==> src/rtl/ldseq_pkg.sv <==
// Shared definitions for the load sequencer: FSM state encoding and the
// occupancy-counter width helper.
package ldseq_pkg;

    // Sequencer FSM states.
    typedef enum logic [1:0] {
        ST_IDLE  = 2'd0,
        ST_SETUP = 2'd1,
        ST_LOAD  = 2'd2,
        ST_HOLD  = 2'd3
    } state_t;

    // Width needed to hold an occupancy of 0..depth inclusive.
    function automatic int cnt_w(input int depth);
        return $clog2(depth + 1);
    endfunction

endpackage

==> src/rtl/sync_fifo.sv <==
// Synchronous FIFO used as the word buffer of the load sequencer.
// Pointers are $clog2(DEPTH) bits wide and wrap naturally. The registered
// occupancy counter distinguishes full from empty. A push is ignored when the
// FIFO is full, and a pop is ignored when it is empty. A flush empties the
// FIFO and overrides any push or pop on the same edge.
module sync_fifo
    import ldseq_pkg::*;
#(
    parameter int N     = 4,
    parameter int DEPTH = 4
) (
    input  logic                      clk_i,
    input  logic                      rst_ni,
    input  logic                      push_i,
    input  logic                      pop_i,
    input  logic                      flush_i,
    input  logic [N-1:0]              wdata_i,
    output logic [N-1:0]              rdata_o,
    output logic [cnt_w(DEPTH)-1:0]   count_o
);

    localparam int PTR_W = $clog2(DEPTH);
    localparam int CNT_W = cnt_w(DEPTH);

    logic [N-1:0]     mem_q [DEPTH];
    logic [PTR_W-1:0] wr_ptr_q;
    logic [PTR_W-1:0] rd_ptr_q;
    logic [CNT_W-1:0] count_q;
    logic [CNT_W-1:0] count_d;
    logic             do_push;
    logic             do_pop;

    assign do_push = push_i && (count_q != CNT_W'(DEPTH));
    assign do_pop  = pop_i && (count_q != '0);

    // Occupancy next-state: a simultaneous push and pop leaves it unchanged.
    always_comb begin
        count_d = count_q;
        case ({do_push, do_pop})
            2'b10:   count_d = count_q + 1'b1;
            2'b01:   count_d = count_q - 1'b1;
            default: count_d = count_q;
        endcase
    end

    // Pointer and occupancy registers, with a flush that returns them to empty.
    always_ff @(posedge clk_i) begin
        if (!rst_ni) begin
            wr_ptr_q <= '0;
            rd_ptr_q <= '0;
            count_q  <= '0;
        end else if (flush_i) begin
            wr_ptr_q <= '0;
            rd_ptr_q <= '0;
            count_q  <= '0;
        end else begin
            if (do_push) wr_ptr_q <= wr_ptr_q + 1'b1;
            if (do_pop)  rd_ptr_q <= rd_ptr_q + 1'b1;
            count_q <= count_d;
        end
    end

    // Storage write. The storage itself needs no reset because the
    // occupancy counter controls which entries are valid.
    always_ff @(posedge clk_i) begin
        if (rst_ni && !flush_i && do_push) begin
            mem_q[wr_ptr_q] <= wdata_i;
        end
    end

    assign rdata_o = mem_q[rd_ptr_q];
    assign count_o = count_q;

endmodule

==> src/rtl/load_sequencer.sv <==
// Load sequencer: this block feeds an N-bit edge-loaded register.
//
// Words arrive over a valid/ready handshake and are buffered in sync_fifo.
// For each word, the block does the following:
//   1. It presents the word on OutData for one cycle (SETUP).
//   2. It pulses Load for one cycle (LOAD).
//   3. It holds OutData for GAP cycles (HOLD).
// A ClearReq produces a one-cycle Clear pulse and flushes the sequencer.
//
// Handshake: a word transfers on a rising edge where InValid && InReady,
// unless ClearReq is also high. InReady depends only on the registered
// occupancy. InValid may be dropped at any time.
//
// Optional feature (macro LOAD_SEQUENCER_OVF_EN): this adds a sticky Overflow
// output. Overflow is set when a word is offered while the FIFO is full.
// ClearReq or reset clears it.
module load_sequencer
    import ldseq_pkg::*;
#(
    parameter int N     = 4,
    parameter int DEPTH = 4,
    parameter int GAP   = 1
) (
    input  logic                      Clock,
    input  logic                      ResetN,
    input  logic                      InValid,
    input  logic [N-1:0]              InData,
    output logic                      InReady,
    input  logic                      ClearReq,
    output logic                      Load,
    output logic                      Clear,
    output logic [N-1:0]              OutData,
    output logic [cnt_w(DEPTH)-1:0]   Count,
    output logic                      Busy
`ifdef LOAD_SEQUENCER_OVF_EN
    ,
    output logic                      Overflow
`endif
);

    localparam int CNT_W = cnt_w(DEPTH);
    localparam int GAP_W = $clog2(GAP + 1);

    state_t           state_q, state_d;
    logic             load_q, load_d;
    logic             clear_q, clear_d;
    logic [N-1:0]     out_q, out_d;
    logic [GAP_W-1:0] gap_q, gap_d;

    logic             push;
    logic             pop;
    logic [N-1:0]     head;
    logic [CNT_W-1:0] fifo_count;

    // ClearReq blocks both push and pop, so the flush always wins.
    assign push = InValid && InReady && !ClearReq;
    assign pop  = (state_q == ST_LOAD) && !ClearReq;

    sync_fifo #(
        .N     (N),
        .DEPTH (DEPTH)
    ) u_fifo (
        .clk_i   (Clock),
        .rst_ni  (ResetN),
        .push_i  (push),
        .pop_i   (pop),
        .flush_i (ClearReq),
        .wdata_i (InData),
        .rdata_o (head),
        .count_o (fifo_count)
    );

    // FSM next-state logic. The registered outputs are computed for the
    // state being entered, so they change together with the state.
    always_comb begin
        state_d = state_q;
        load_d  = 1'b0;
        clear_d = 1'b0;
        out_d   = out_q;
        gap_d   = gap_q;
        if (ClearReq) begin
            state_d = ST_IDLE;
            clear_d = 1'b1;
            out_d   = '0;
        end else begin
            case (state_q)
                ST_IDLE: begin
                    if (fifo_count != '0) begin
                        state_d = ST_SETUP;
                        out_d   = head;
                    end
                end
                ST_SETUP: begin
                    state_d = ST_LOAD;
                    load_d  = 1'b1;
                end
                ST_LOAD: begin
                    state_d = ST_HOLD;
                    gap_d   = GAP_W'(GAP - 1);
                end
                ST_HOLD: begin
                    if (gap_q != '0) begin
                        gap_d = gap_q - 1'b1;
                    end else if (fifo_count != '0) begin
                        // The head already advanced when LOAD was exited.
                        state_d = ST_SETUP;
                        out_d   = head;
                    end else begin
                        state_d = ST_IDLE;
                    end
                end
                default: state_d = ST_IDLE;
            endcase
        end
    end

    // FSM state, gap counter, and output registers.
    always_ff @(posedge Clock) begin
        if (!ResetN) begin
            state_q <= ST_IDLE;
            load_q  <= 1'b0;
            clear_q <= 1'b0;
            out_q   <= '0;
            gap_q   <= '0;
        end else begin
            state_q <= state_d;
            load_q  <= load_d;
            clear_q <= clear_d;
            out_q   <= out_d;
            gap_q   <= gap_d;
        end
    end

`ifdef LOAD_SEQUENCER_OVF_EN
    logic ovf_q;

    // Sticky flag: set when a word is offered while the FIFO is full.
    always_ff @(posedge Clock) begin
        if (!ResetN) begin
            ovf_q <= 1'b0;
        end else if (ClearReq) begin
            ovf_q <= 1'b0;
        end else if (InValid && !InReady) begin
            ovf_q <= 1'b1;
        end
    end

    assign Overflow = ovf_q;
`endif

    assign InReady = (fifo_count != CNT_W'(DEPTH));
    assign Load    = load_q;
    assign Clear   = clear_q;
    assign OutData = out_q;
    assign Count   = fifo_count;
    assign Busy    = (state_q != ST_IDLE) || (fifo_count != '0);

endmodule

==> config.mk <==
export PLATFORM = asap7
export DESIGN_NAME = load_sequencer
export DESIGN_NICKNAME = d
export VERILOG_FILES = /design/src/rtl/ldseq_pkg.sv /design/src/rtl/sync_fifo.sv /design/src/rtl/load_sequencer.sv
export SDC_FILE = /design/constraint.sdc
export NUM_CORES = 1
export LEC_CHECK = 0
export ABC_AREA = 1
export CAP_MARGIN = 20
export CELL_PAD_IN_SITES_DETAIL_PLACEMENT = 1
export CELL_PAD_IN_SITES_GLOBAL_PLACEMENT = 1
export CORE_MARGIN = 1
export CORE_UTILIZATION = 49
export CORNER = WC
export DETAILED_ROUTE_END_ITERATION = 10
export DONT_BUFFER_PORTS = 1
export GPL_TIMING_DRIVEN = 1
export MAX_ROUTING_LAYER = M5
export PLACE_DENSITY = 0.85
export SLEW_MARGIN = 20
export SYNTH_ARGS = -nofsm -noshare
export SYNTH_HDL_FRONTEND = slang
export SYNTH_SLANG_ARGS = --single-unit
==> constraint.sdc <==
# times in ps, capacitances in fF
create_clock -name Clock -period 418 [get_ports Clock]
set_input_delay 62.7 -clock Clock [delete_from_list [all_inputs] [get_ports Clock]]
set_output_delay 62.7 -clock Clock [all_outputs]
set_load 2 [all_outputs]
==> results of run 1 <==
[metrics by stage]
| step | utilization | setup WS, ps | total power (W) | hold WS (ps) | std cells |
|---|---|---|---|---|---|
| after CTS | 0.5518 | 21.53 | 0.0001473 | 6.455 | 244 |
| after detailed placement | 0.5351 | 33.73 | 0.0001100 | 73.01 | 234 |
| final | 0.5518 | 21.37 | 0.0001469 | 6.965 | 244 |
| after floorplan | - | 61.56 | 0.0001071 | 72.33 | 184 |
| after global placement | 0.5351 | 46.67 | 0.0001091 | 72.97 | 234 |
| after global routing | 0.5518 | 4.039 | 0.0001508 | 1.531 | 244 |
[synth_stat cells]
master and n:
XOR2x2_ASAP7_75t_R 1, BUFx2_ASAP7_75t_R 2, NOR2x2_ASAP7_75t_R 2, NOR2x1_ASAP7_75t_R 19, NAND2x2_ASAP7_75t_R 4, AND3x1_ASAP7_75t_R 9, NAND3x1_ASAP7_75t_R 2, AO21x1_ASAP7_75t_R 30
INVx3_ASAP7_75t_R 4, OAI21x1_ASAP7_75t_R 27, NAND2x1_ASAP7_75t_R 12, AOI21x1_ASAP7_75t_R 2, DFFHQNx1_ASAP7_75t_R 33, AND2x2_ASAP7_75t_R 5, OR3x1_ASAP7_75t_R 2, OA21x2_ASAP7_75t_R 6
INVx1_ASAP7_75t_R 23, NOR3x1_ASAP7_75t_R 1
[state kept, by name, summed over array words and instances, names as in the netlist, named ones only]
register,cells
u_fifo.mem_q,16
OutData,4
u_fifo.count_o,3
state_q,2
u_fifo.rd_ptr_q,2
u_fifo.wr_ptr_q,2
Clear,1
Load,1
[metal layers]
metal  vias up  wire, um  global-route usage
M7           -         0                   -
M1         619         -                   -
M3          42       210              0.1449
M4          19        24             0.02907
M2         834       167              0.1453
M5           0        17             0.02879
M6           0         0                   -
[how the worst min path moves through the flow]
stage	slack, ps	end	depth (start not counted)	start
after global routing	2	Clear	2	ClearReq
after floorplan	72	Clear	1	ResetN
after CTS	6	u_fifo.mem_q[2][2]	2	InData[2]
final	7	u_fifo.mem_q[2][2]	2	InData[2]
after detailed placement	73	Clear	1	ResetN
after global placement	73	Clear	1	ResetN
[cell usage in the layout (no fill, tap or decap), drive strengths merged]
| cell | netlist | routed |
|---|---|---|
| AND2 | 5 | 5 |
| AND3 | 9 | 9 |
| AO21 | 30 | 30 |
| AOI21 | 2 | 2 |
| BUF | 2 | 11 |
| DFFHQN | 33 | 33 |
| INV | 27 | 28 |
| NAND2 | 16 | 16 |
| NAND3 | 2 | 2 |
| NOR2 | 21 | 21 |
| NOR3 | 1 | 1 |
| OA21 | 6 | 6 |
| OAI21 | 27 | 27 |
| OR3 | 2 | 2 |
| XOR2 | 1 | 1 |
[cells by family (layout without fill, tap and decap cells)]
kind of cell / after synthesis / after routing / share of synthesized area
XOR/XNOR: 1 / 1 / 0.006879
AND/OR/NAND/NOR: 56 / 56 / 0.2345
AO/OA/AOI/OAI: 65 / 65 / 0.2839
flip-flops: 33 / 33 / 0.4128
buffers and inverters: 29 / 39 / 0.06191
[final cells by class]
class | instances | area, um2 | share of cell area
clock buffer | 7 | 0.5540 | 0.02169
clock inverter | 1 | 0.07290 | 0.002854
inverter | 27 | 1.298 | 0.05080
multi-input combinational | 122 | 12.25 | 0.4795
sequential | 33 | 9.623 | 0.3767
tap | 50 | 1.458 | 0.05708
timing repair buffer | 4 | 0.2916 | 0.01142
[worst max-delay path: cells and delay by family, from the launching register on]
family           cells  cell delay, ps
AND/OR/NAND/NOR      4             169
flip-flops           1             118
AO/OA/AOI/OAI        2              80
[repair_timing]
action | CTS | global route
endpoints found under the hold margin | 1 | 0
endpoints found under the setup margin | 0 | 0
setup buffers | 0 | 0
hold buffers | 2 | 0
[power groups by stage]
stage | sequential, W | clock [W] | combinational [W]
floorplan | 0.0000864 | 0 | 0.0000207
global placement | 0.0000868 | 0 | 0.0000223
detailed placement | 0.0000870 | 0 | 0.0000230
CTS | 0.0000839 | 0.0000402 | 0.0000233
global route | 0.0000840 | 0.0000424 | 0.0000244
finish | 0.0000839 | 0.0000399 | 0.0000232
==> results, run 1 <==
- The mapped netlist covers 23.31 um2.
- The critical path goes through NAND2x2 > OAI21x1 > NOR2x2 > NAND2x2 > NAND2x1 > OAI21x1.
- Headroom to the max-slew limit came out at 0.5349.
- From synthesis to final layout, the design area changed by 9.571%.
- Of the total power, registers draw 0.571.
- In the final layout, the share of cells above drive strength 1 is 0.1753.
- The final setup violation count is 0.
- In this run the horizontal extent of the chip is 8.897 um.
- For the final routed database, the setup TNS stands at 0 ps.
- The final-layout fill cell count is 331.
- The total overflow left after global routing is 0.
- The synthesized design spends more area on one cell type than any other, namely DFFHQNx1_ASAP7_75t_R.
- Setup repair after global routing left no endpoint under its margin.
- Counting flops and latches in the post-synthesis netlist gives 33.
- Counting distinct cell types in the post-synthesis netlist gives 18.
- The net count after synthesis is 192.
- After floorplanning, the core was divided into 25 placement rows.
- The sequential share of the synthesized area is 0.4128.
- The clock reaches the later pin of the worst-skew pair after 78 ps.
- The standby leakage power is 286.3 nW.
- The diode insertion count for antenna repair is 0.
- Counting every sink on the clock net gives 33.
- The slack of the worst reg-to-reg path is 21 ps.
- The origin of the worst setup path is u_fifo.count_o[0].
- The worst register-to-register path begins at u_fifo.count_o[0].
- The category of the most critical setup path is flip-flop to flip-flop.
- The maximum number of pins on one net before global-route repair is 12.
- The average instance in the mapped netlist occupies 0.1267 um2.
- During I/O placement, the number of pins put on the boundary was 19.
- The number of CTS-inserted buffers is 5.
- For this run, the number of Yosys warnings is 1.
- The power density over cell area is 5752 nW/um2.
- IR analysis of the VDD net gives a maximum drop of 1166 uV.
- The final-stage net count is 201.
- After routing the design area is about 26 um2.
- The maximum number of buffers from clock root to sink is 2.
- The post-CTS clock slew at the launch and capture registers of the worst setup and hold paths is 51 ps.
- The net switching share of the total power is 0.2738.
- The count of H-tree levels built during CTS is 2.
- The detailed router finished its first iteration with 27 violations.
- The final max-slew violation count came to 0.
- The maximum clock frequency is 2521 MHz.
- The top fanout value on the critical path is 9.
- The category of the worst setup path launch point is a flip-flop.
- The net switching component of the power is 0.00004023 W.
- The endpoint of the worst register-to-register path is u_fifo.mem_q[0][3].
- Across every metal layer, demand over resource in global routing totals 0.09300.
- The total count of hold-check failures in the final report is 0.
- Input and output buffers added on the ports amount to 0.
- The post-detailed-route count of antenna-violating nets is 0.
- The minimum clock period is between 300 and 400 ps.
- The final period utilization is 0.9489.
- The detailed-routing iteration count for the pre-antenna-repair pass is 3.
- After detailed placement, the total cell area comes to 24.77 um2.
- The number of global-route vias before repair is 1,557.
- For the final database, setup skew stands at 9.385 ps.
- The worst hold path belongs to the class input pin to flip-flop.
- The wire length per cell is 1.721 um.
- The logic gate share of total power is 0.158.
- At the pin with the least slew margin, the transition time is 148.8 ps.
- The area of the die is 79.16 um2.
- The worst setup path is captured at a flip-flop.
- The HPWL after detailed placement is between 300 and 400 um.
- The tool flagged a number of max-cap violations equal to 0.
- The share of synthesized area in the top cell type comes to 0.4128.
- At the end of routability-driven placement, the weighted congestion stood at 0.5510.
- The data required time of the critical path is 469 ps.
- The effective utilization at floorplan is 0.5036.
- The slowest stage of the critical path is the DFFHQNx1_ASAP7_75t_R cell.
- Wires add up to 420 um.
- Dividing the detail-routed via count by the number of cells gives between 6 and 7.
- The core footprint is 46.29 um2.
- The global-route wire length before repair is 699 um.
- In the routed design, unresolved DRC markers number 0.
- The design internal power is about 0.00011 W.
- The TritonCTS clock tree is built.
- For the worst flop-to-flop path, the logic depth is 6.
- By area the synthesized netlist is led by DFFHQNx1_ASAP7_75t_R 41%, OAI21x1_ASAP7_75t_R 14%, AO21x1_ASAP7_75t_R 11%.
- The post-synthesis instance total is 184.
- For the worst setup path, the data arrival time is 448 ps.
- The clock share of power is 0.271.
- Post-CTS repair changed the size of 0 cells.
- The critical path capture point is u_fifo.mem_q[0][3].
- The floorplan step set the die height to 8.897 um.
- The run finished with clean final reports.
- The total number of vias is 1,514.
- In this design, the stage delay of the slowest critical-path cell is 118 ps.
- Clock tree synthesis selected as its root buffer the cell BUFx2_ASAP7_75t_R.
Power figures use the tool's default switching activity.
==> run 2: changes to the inputs <==
CORE_ASPECT_RATIO = 1.4   (was not set)
==> run 2 against run 1 <==
Against the previous run: core utilization is 2.2 points higher; non-clock buffer count stayed put; design area is 1.6% higher; critical endpoint is now u_fifo.count_o[0]; largest cell class unchanged.
==> results, run 2 (synthesis gave the netlist of run 1 again) <==
- The flow ran to the end, and the final reports show no timing, DRC or antenna violations.
- The design internal power is 0.0001150 W.
- The least setup slack across all paths after layout is 31.08 ps.
- The final setup violation count is 0.
- The slack of the worst reg-to-reg path is about 31 ps.
- The total congestion overflow is 0.
- The origin of the worst setup path is u_fifo.count_o[2].
- The reg-to-reg startpoint is u_fifo.count_o[2].
- TritonCTS created 5 clock buffers.
- The detailed router finished its first iteration with 10 violations.
- The later-pin clock latency in the skew report is 76 ps.
- The total count of hold-check failures in the final report is 0.
- The global-route wire length before repair is ~700 um.
- In this run the core area contains 29 standard-cell rows.
- The post-detailed-route count of antenna-violating nets is 0.
- The clock share of power is 0.310.
- The worst setup path is of the flip-flop to flip-flop kind.
- 0 antenna diodes ended up in the layout.
- The register containing the most flip-flops in the final layout is u_fifo.mem_q.
- The final max-slew violation count is 0.
- 19 I/O pins were placed.
- The worst setup path is captured at a flip-flop.
- The sequential share of power is 0.541.
- Setup total negative slack on the finished layout was measured at 0 ps.
- The share of final-layout standard cells stronger than drive strength 1 is 0.1753.
- The remaining design rule violation count is 0.
- Data arrives at the worst endpoint at about 440 ps.
- The count of instances resized after the clock tree is built is 0.
- The effective utilization at floorplan is 0.5153.
- The critical path capture point is u_fifo.count_o[0].
- The clock skew is 6.781 ps.
- The relative area change from synthesis to final layout is 11.32%.
- The area of the die is 79.55 um2.
- Routability-driven placement finished with a final weighted congestion of between 0.5 and 0.6.
- In the finished design, the share of the clock period the worst path needs comes to 0.9256.
- The detailed-routing iteration count for the pre-antenna-repair pass is 4.
- The number of setup buffers added after CTS is 0.
- The power density over cell area is 5957 nW/um2.
- The biggest cell delay along the critical path is between 100 and 150 ps.
- Setup repair after global routing left no endpoint under its margin.
- The library cell appearing most often on the critical path is NOR2x1_ASAP7_75t_R.
- The worst register-to-register path has a depth of 7.
- The share of total power dissipated in combinational logic is 0.149.
- Buffers placed on the I/O ports in this run total 0.
- STA puts the critical path data required time at 472 ps.
- The pre-CTS setup slack is between 30 and 40 ps.
- At the pin with the least slew margin, the transition time is between 100 and 150 ps.
- The peak ir drop on the vdd network is 3399 uV.
- STA classifies the critical path startpoint as a flip-flop.
- After detailed routing, the average wire length per cell comes to 1.623 um.
- The width of the chip is about 7.8 um.
- The top fanout value on the critical path is 6.
- The clock drives 33 sinks.
- The post-DP HPWL is 346.7 um.
- Subtracting the final worst setup slack from the clock period gives about 390 ps.
- In this run the worst hold path is classified as input pin to flip-flop.
- The cell chosen for the clock root is BUFx2_ASAP7_75t_R.
- Of the total power, the share spent switching nets is 0.2540.
- In the layout the commonest cells are 33 x DFFHQNx1_ASAP7_75t_R, 30 x AO21x1_ASAP7_75t_R, 27 x OAI21x1_ASAP7_75t_R.
- The TritonCTS clock tree is built.
- The post-CTS clock slew at the launch and capture registers of the worst setup and hold paths is 47 ps.
- Walking the worst path, the cells encountered are INVx3 > NOR2x1 > NOR2x1 > NAND2x2 > NAND2x1 > AND2x2 > NOR2x2.
- The core footprint is 45.24 um2.
- From bottom edge to top edge, the die measures 10.16 um.
- The number of max-cap violations is 0.
- Entering global routing, the biggest net connects 11 pins.
- In this run the power spent charging and discharging nets is 0.00003926 W.
- Leaving out fill and tap cells, the most frequent cell in the layout is DFFHQNx1_ASAP7_75t_R.
- The number of global-route vias before repair was 1,552.
- The routed design has 409 um of wire.
- The endpoint of the worst register-to-register path is u_fifo.count_o[0].
- For this run, the post-layout net count is 201.
- The max-slew headroom at the worst pin is 0.6204.
- Across every metal layer, demand over resource in global routing totals 0.09342.
- The count of H-tree levels built during CTS is 2.
- The worst hold path was traced through 2 stages.
- The register with the most flip-flops in the layout has 16 of them.
- Detailed routing inserted a total of 1,414 vias.
- The clock passes through at most 2 buffers.
- The largest individual stage delay along the critical path comes from the cell DFFHQNx1_ASAP7_75t_R.
- The average via count per standard cell is 5.611.
- At the end of the flow the core is filled with cells to 0.5736.
- The standby leakage power is 290.4 nW.
- The maximum clock frequency is approximately 2600 MHz.
[run 2: how the worst min path moves through the flow]
stage | end | startpoint
floorplan | Clear | ResetN
global placement | Clear | ResetN
detailed placement | Clear | ResetN
CTS | Clear | ClearReq
global route | Clear | ClearReq
finish | u_fifo.mem_q[3][2] | InData[2]
[run 2: timing repair]
action / CTS / global route
setup endpoints to repair: 0 / 0
hold buffers: 2 / 0
endpoints found under the hold margin: 1 / 0
[run 2: worst max-delay path, delay by kind of cell, from the launching register on]
family	cells	cell delay, ps
buffers and inverters	1	41
and+or+nand+nor	6	208
DFF	1	113
[run 2: power groups by stage]
| stage | Combinational [W] | Sequential (W) | Clock (W) |
|---|---|---|---|
| 6_report | 0.0000231 | 0.0000836 | 0.0000479 |
| 4_1_cts | 0.0000232 | 0.0000837 | 0.0000488 |
| 2_1_floorplan | 0.0000207 | 0.0000864 | 0 |
| 3_5_place_dp | 0.0000229 | 0.0000868 | 0 |
| 3_3_place_gp | 0.0000222 | 0.0000867 | 0 |
| 5_1_grt | 0.0000243 | 0.0000840 | 0.0000512 |
[run 2: layer usage]
metal  global-route usage  vias up  routed length, um
M3                 0.1801       32                242
M6                      -        0                  0
M2                 0.1140      747                135
M4                0.02361       16                 17
M1                      -      619                  -
M5                0.02435        0                 14
M7                      -        -                  0
[run 2: layout make-up]
class                      instances  area [um2]
clock buffer                       8      0.8019
sequential                        33       9.623
fill                             336       19.29
multi-input combinational        122       12.25
inverter                          27       1.298
tap                               58       1.691
timing repair buffer               4      0.2916
[run 2: through the flow]
step                      instances  area [um2]  total power, W  hold WS (ps)
after CTS                       252       25.95       0.0001557         7.900
after detailed placement        242       25.00       0.0001097         72.95
after global routing            252       25.95       0.0001595         2.797
final                           252       25.95       0.0001546         8.552
after global placement          242       25.00       0.0001089         72.93
after floorplan                 184       23.31       0.0001071         72.33
==> run 3: changes to the inputs <==
CORE_ASPECT_RATIO = 0.9   (was 1.4)
CORE_MARGIN = not set   (was 1)
==> run 3 against run 2 <==
Against the previous run: via count is 8.5% higher; maximum frequency is 1.9% lower; design area is 1.2% lower; worst setup slack worse by 7.6 ps; die area is 0.45% lower; hold slack worse by 0.42 ps; clock-buffer cell count stayed put; flip-flop and latch count stayed put; wire length is 2.4% higher; clock skew is 1.3 ps higher; critical path type unchanged.
==> results, run 3 (synthesis gave the netlist of run 1 again) <==
- The category of the most critical setup path is flip-flop to flip-flop.
- Setup violations remaining at the end of the flow were counted as 0.
- In this run the worst path has a maximum fanout of 6.
- The power density over cell area is 6152 nW/um2.
- From left edge to right edge, the die measures around 9 um.
- The relative area change from synthesis to final layout is 10.01%.
- For this run the aggregate overflow at the end of global routing stands at 0.
- The flow ran to the end, and the final reports show no timing, DRC or antenna violations.
- The number of antenna diodes in the final layout is 0.
- The minimum clock period is 394.5 ps.
- Overall power consumption after layout is estimated at 0.0001578 W.
- In this run, post-CTS repair resized a total of 0 instances.
- The data required time of the critical path is 471 ps.
- The area of the die is 79.19 um2.
- The worst setup path is captured at a flip-flop.
- The y dimension of the die is roughly 8.5 um.
- The global-route wire length before repair is 713 um.
- The routed layout has 1,534 vias.
- The wire length per cell is 1.746 um.
- For this run, the post-layout net count is ~200.
- Setup repair after global routing left no endpoint under its margin.
- Of the total power, the share spent switching nets is 0.2509.
- The analysis attributes to net switching a power of ~0.000040 W.
- The detailed router finished its first iteration with 19 violations.
- The last weighted congestion value of the routability-driven placer is 0.5492.
- The category of the worst setup path launch point is a flip-flop.
- The number of global-route vias before repair was 1,521.
- The register containing the most flip-flops in the final layout is u_fifo.mem_q.
- The worst min-delay path category is input pin to flip-flop.
- Once detail routing completed, the nets flagged for antenna violations numbered 0.
- Along the worst hold path, the cell count comes to 2.
- In this design, the stage delay of the slowest critical-path cell is 118 ps.
- The sum of routed wire length over all layers is 419 um.
- The tree is rooted in a BUFx2_ASAP7_75t_R.
- The reg-to-reg startpoint is u_fifo.count_o[2].
- Leaving out fill and tap cells, the most frequent cells in the layout are 33 x DFFHQNx1_ASAP7_75t_R, 30 x AO21x1_ASAP7_75t_R, 27 x OAI21x1_ASAP7_75t_R.
- The H-tree was split into 2 levels.
- The clock share of power is 0.324.
- The pin slew with the least headroom to its limit is 123.6 ps.
- The worst path buffer plus inverter count is 1.
- The slowest library cell on the worst path is DFFHQNx1_ASAP7_75t_R.
- The number of CTS-inserted buffers is 5.
- Tracing the worst setup path back leads to its startpoint at u_fifo.count_o[2].
- Static timing analysis puts the maximum clock frequency at roughly 2500 MHz.
- Summed over all cells, the static leakage comes to 291.8 nW.
- The number of setup buffers added after CTS is 0.
- The signal on the critical path passes through INVx3 > NOR2x1 > NOR2x1 > NAND2x2 > NAND2x1 > AND2x2 > NOR2x2.
- The total count of hold-check failures in the final report is 0.
- The number of max-cap violations is 0.
- The tree built by TritonCTS fans out to 33 sinks.
- The library cell appearing most often on the critical path is NOR2x1_ASAP7_75t_R.
- The depth of the critical timing path with buffers and inverters included is 7.
- The initial utilization of the core area, before any placement, comes to 0.5188.
- Of the total power, combinational logic draws 0.146.
- The wire-length estimate of the detail-placed layout is around 320 um.
- Between clock sinks in the finished design, the worst skew comes to 8.121 ps.
- The TritonCTS clock tree is built.
- The boundary pin count is 19.
- The clock passes through at most 2 buffers.
- Port buffering added 0 buffers.
- For the worst-skew pair, the clock arrives at the later sink with an insertion delay of between 70 and 80 ps.
- The global-route usage over all layers is 0.09440.
- The worst hold path begins at InData[3].
- The final max-slew violation count came to 0.
- The final period utilization is 0.9437.
- The data arrival time of the critical path is around 450 ps.
- The row count is 23.
- In the routed layout, each cell is associated on average with a via count of 6.392.
- VDD sags by at most 2606 uV.
- The maximum number of pins on one net before global-route repair is 11.
- The detailed-routing iteration count for the pre-antenna-repair pass is 2.
- After routing, the total negative slack on setup checks comes to 0 ps.
- The share of final-layout standard cells stronger than drive strength 1 is 0.1753.
- The worst-case reg-to-reg path depth is 7.
- After detailed routing, the number of remaining DRC violations is 0.
- After clock tree synthesis, the clock-pin slew on the worst setup and hold paths is 50 ps.
- The library cell used most frequently in the layout, excluding fill and tap cells, is DFFHQNx1_ASAP7_75t_R.
- Grouping stages by cell kind, the critical path spends the most delay in simple AND/OR/NAND/NOR gates.
- Cell internal power was estimated by the tool at between 0.0001 and 0.00015 W.
- The register with the most flip-flops in the layout has 16 of them.
- The core region is 44.94 um2.
- Headroom to the max-slew limit came out at 0.6138.
- The share of total power dissipated in sequential elements is 0.530.
[run 3: changes by cell type in the layout (fill, tap and decap cells not counted)]
cell	before	now
BUFx10_ASAP7_75t_R	1	2
BUFx2_ASAP7_75t_R	9	10
BUFx4f_ASAP7_75t_R	2	0
[run 3: power groups by stage]
stage | Sequential (W) | Combinational [W] | Clock [W]
finish | 0.0000837 | 0.0000230 | 0.0000511
global route | 0.0000839 | 0.0000245 | 0.0000538
CTS | 0.0000837 | 0.0000232 | 0.0000513
detailed placement | 0.0000868 | 0.0000228 | 0
global placement | 0.0000868 | 0.0000222 | 0
floorplan | 0.0000864 | 0.0000207 | 0
[run 3: worst paths after layout]
| check | end | slack [ps] |
|---|---|---|
| max reg2reg | u_fifo.count_o[0] | 24 |
| min | u_fifo.mem_q[3][3] | 8 |
| max | u_fifo.count_o[0] | 24 |
| min reg2reg | u_fifo.mem_q[3][0] | 93 |
[run 3: routing by layer]
| layer | wire [um] | GRT usage | vias to the layer above | share of wire |
|---|---|---|---|---|
| M5 | 10 | 0.01822 | 0 | 0.024 |
| M2 | 179 | 0.1602 | 838 | 0.43 |
| M1 | - | - | 619 | - |
| M3 | 201 | 0.1479 | 63 | 0.48 |
| M7 | 0 | - | - | 0 |
| M4 | 28 | 0.02451 | 14 | 0.067 |
| M6 | 0 | - | 0 | 0 |
[run 3: final cells by class]
| class | count | area [um2] |
|---|---|---|
| well taps | 46 | 1.341 |
| multi-input cells | 122 | 12.25 |
| inverters | 27 | 1.298 |
| fillers | 323 | 19.29 |
| repair buffers | 4 | 0.2916 |
| clock buffers | 8 | 0.8456 |
| flip-flops and latches | 33 | 9.623 |
[run 3: what timing repair did]
item | in CTS | in global routing
hold buffers | 2 | 0
endpoints found under the setup margin | 0 | 0
endpoints found under the hold margin | 1 | 0
[run 3: metrics by stage]
step	util	setup WS (ps)	std cells	hold slack (ps)	area, um2
6_report	0.5707	23.52	240	8.133	25.65
5_1_grt	0.5707	10.52	240	4.668	25.65
4_1_cts	0.5707	27.55	240	8.343	25.65
3_5_place_dp	0.5487	38.87	230	72.97	24.65
3_3_place_gp	0.5487	47.28	230	72.83	24.65
2_1_floorplan	-	61.56	184	72.33	23.31
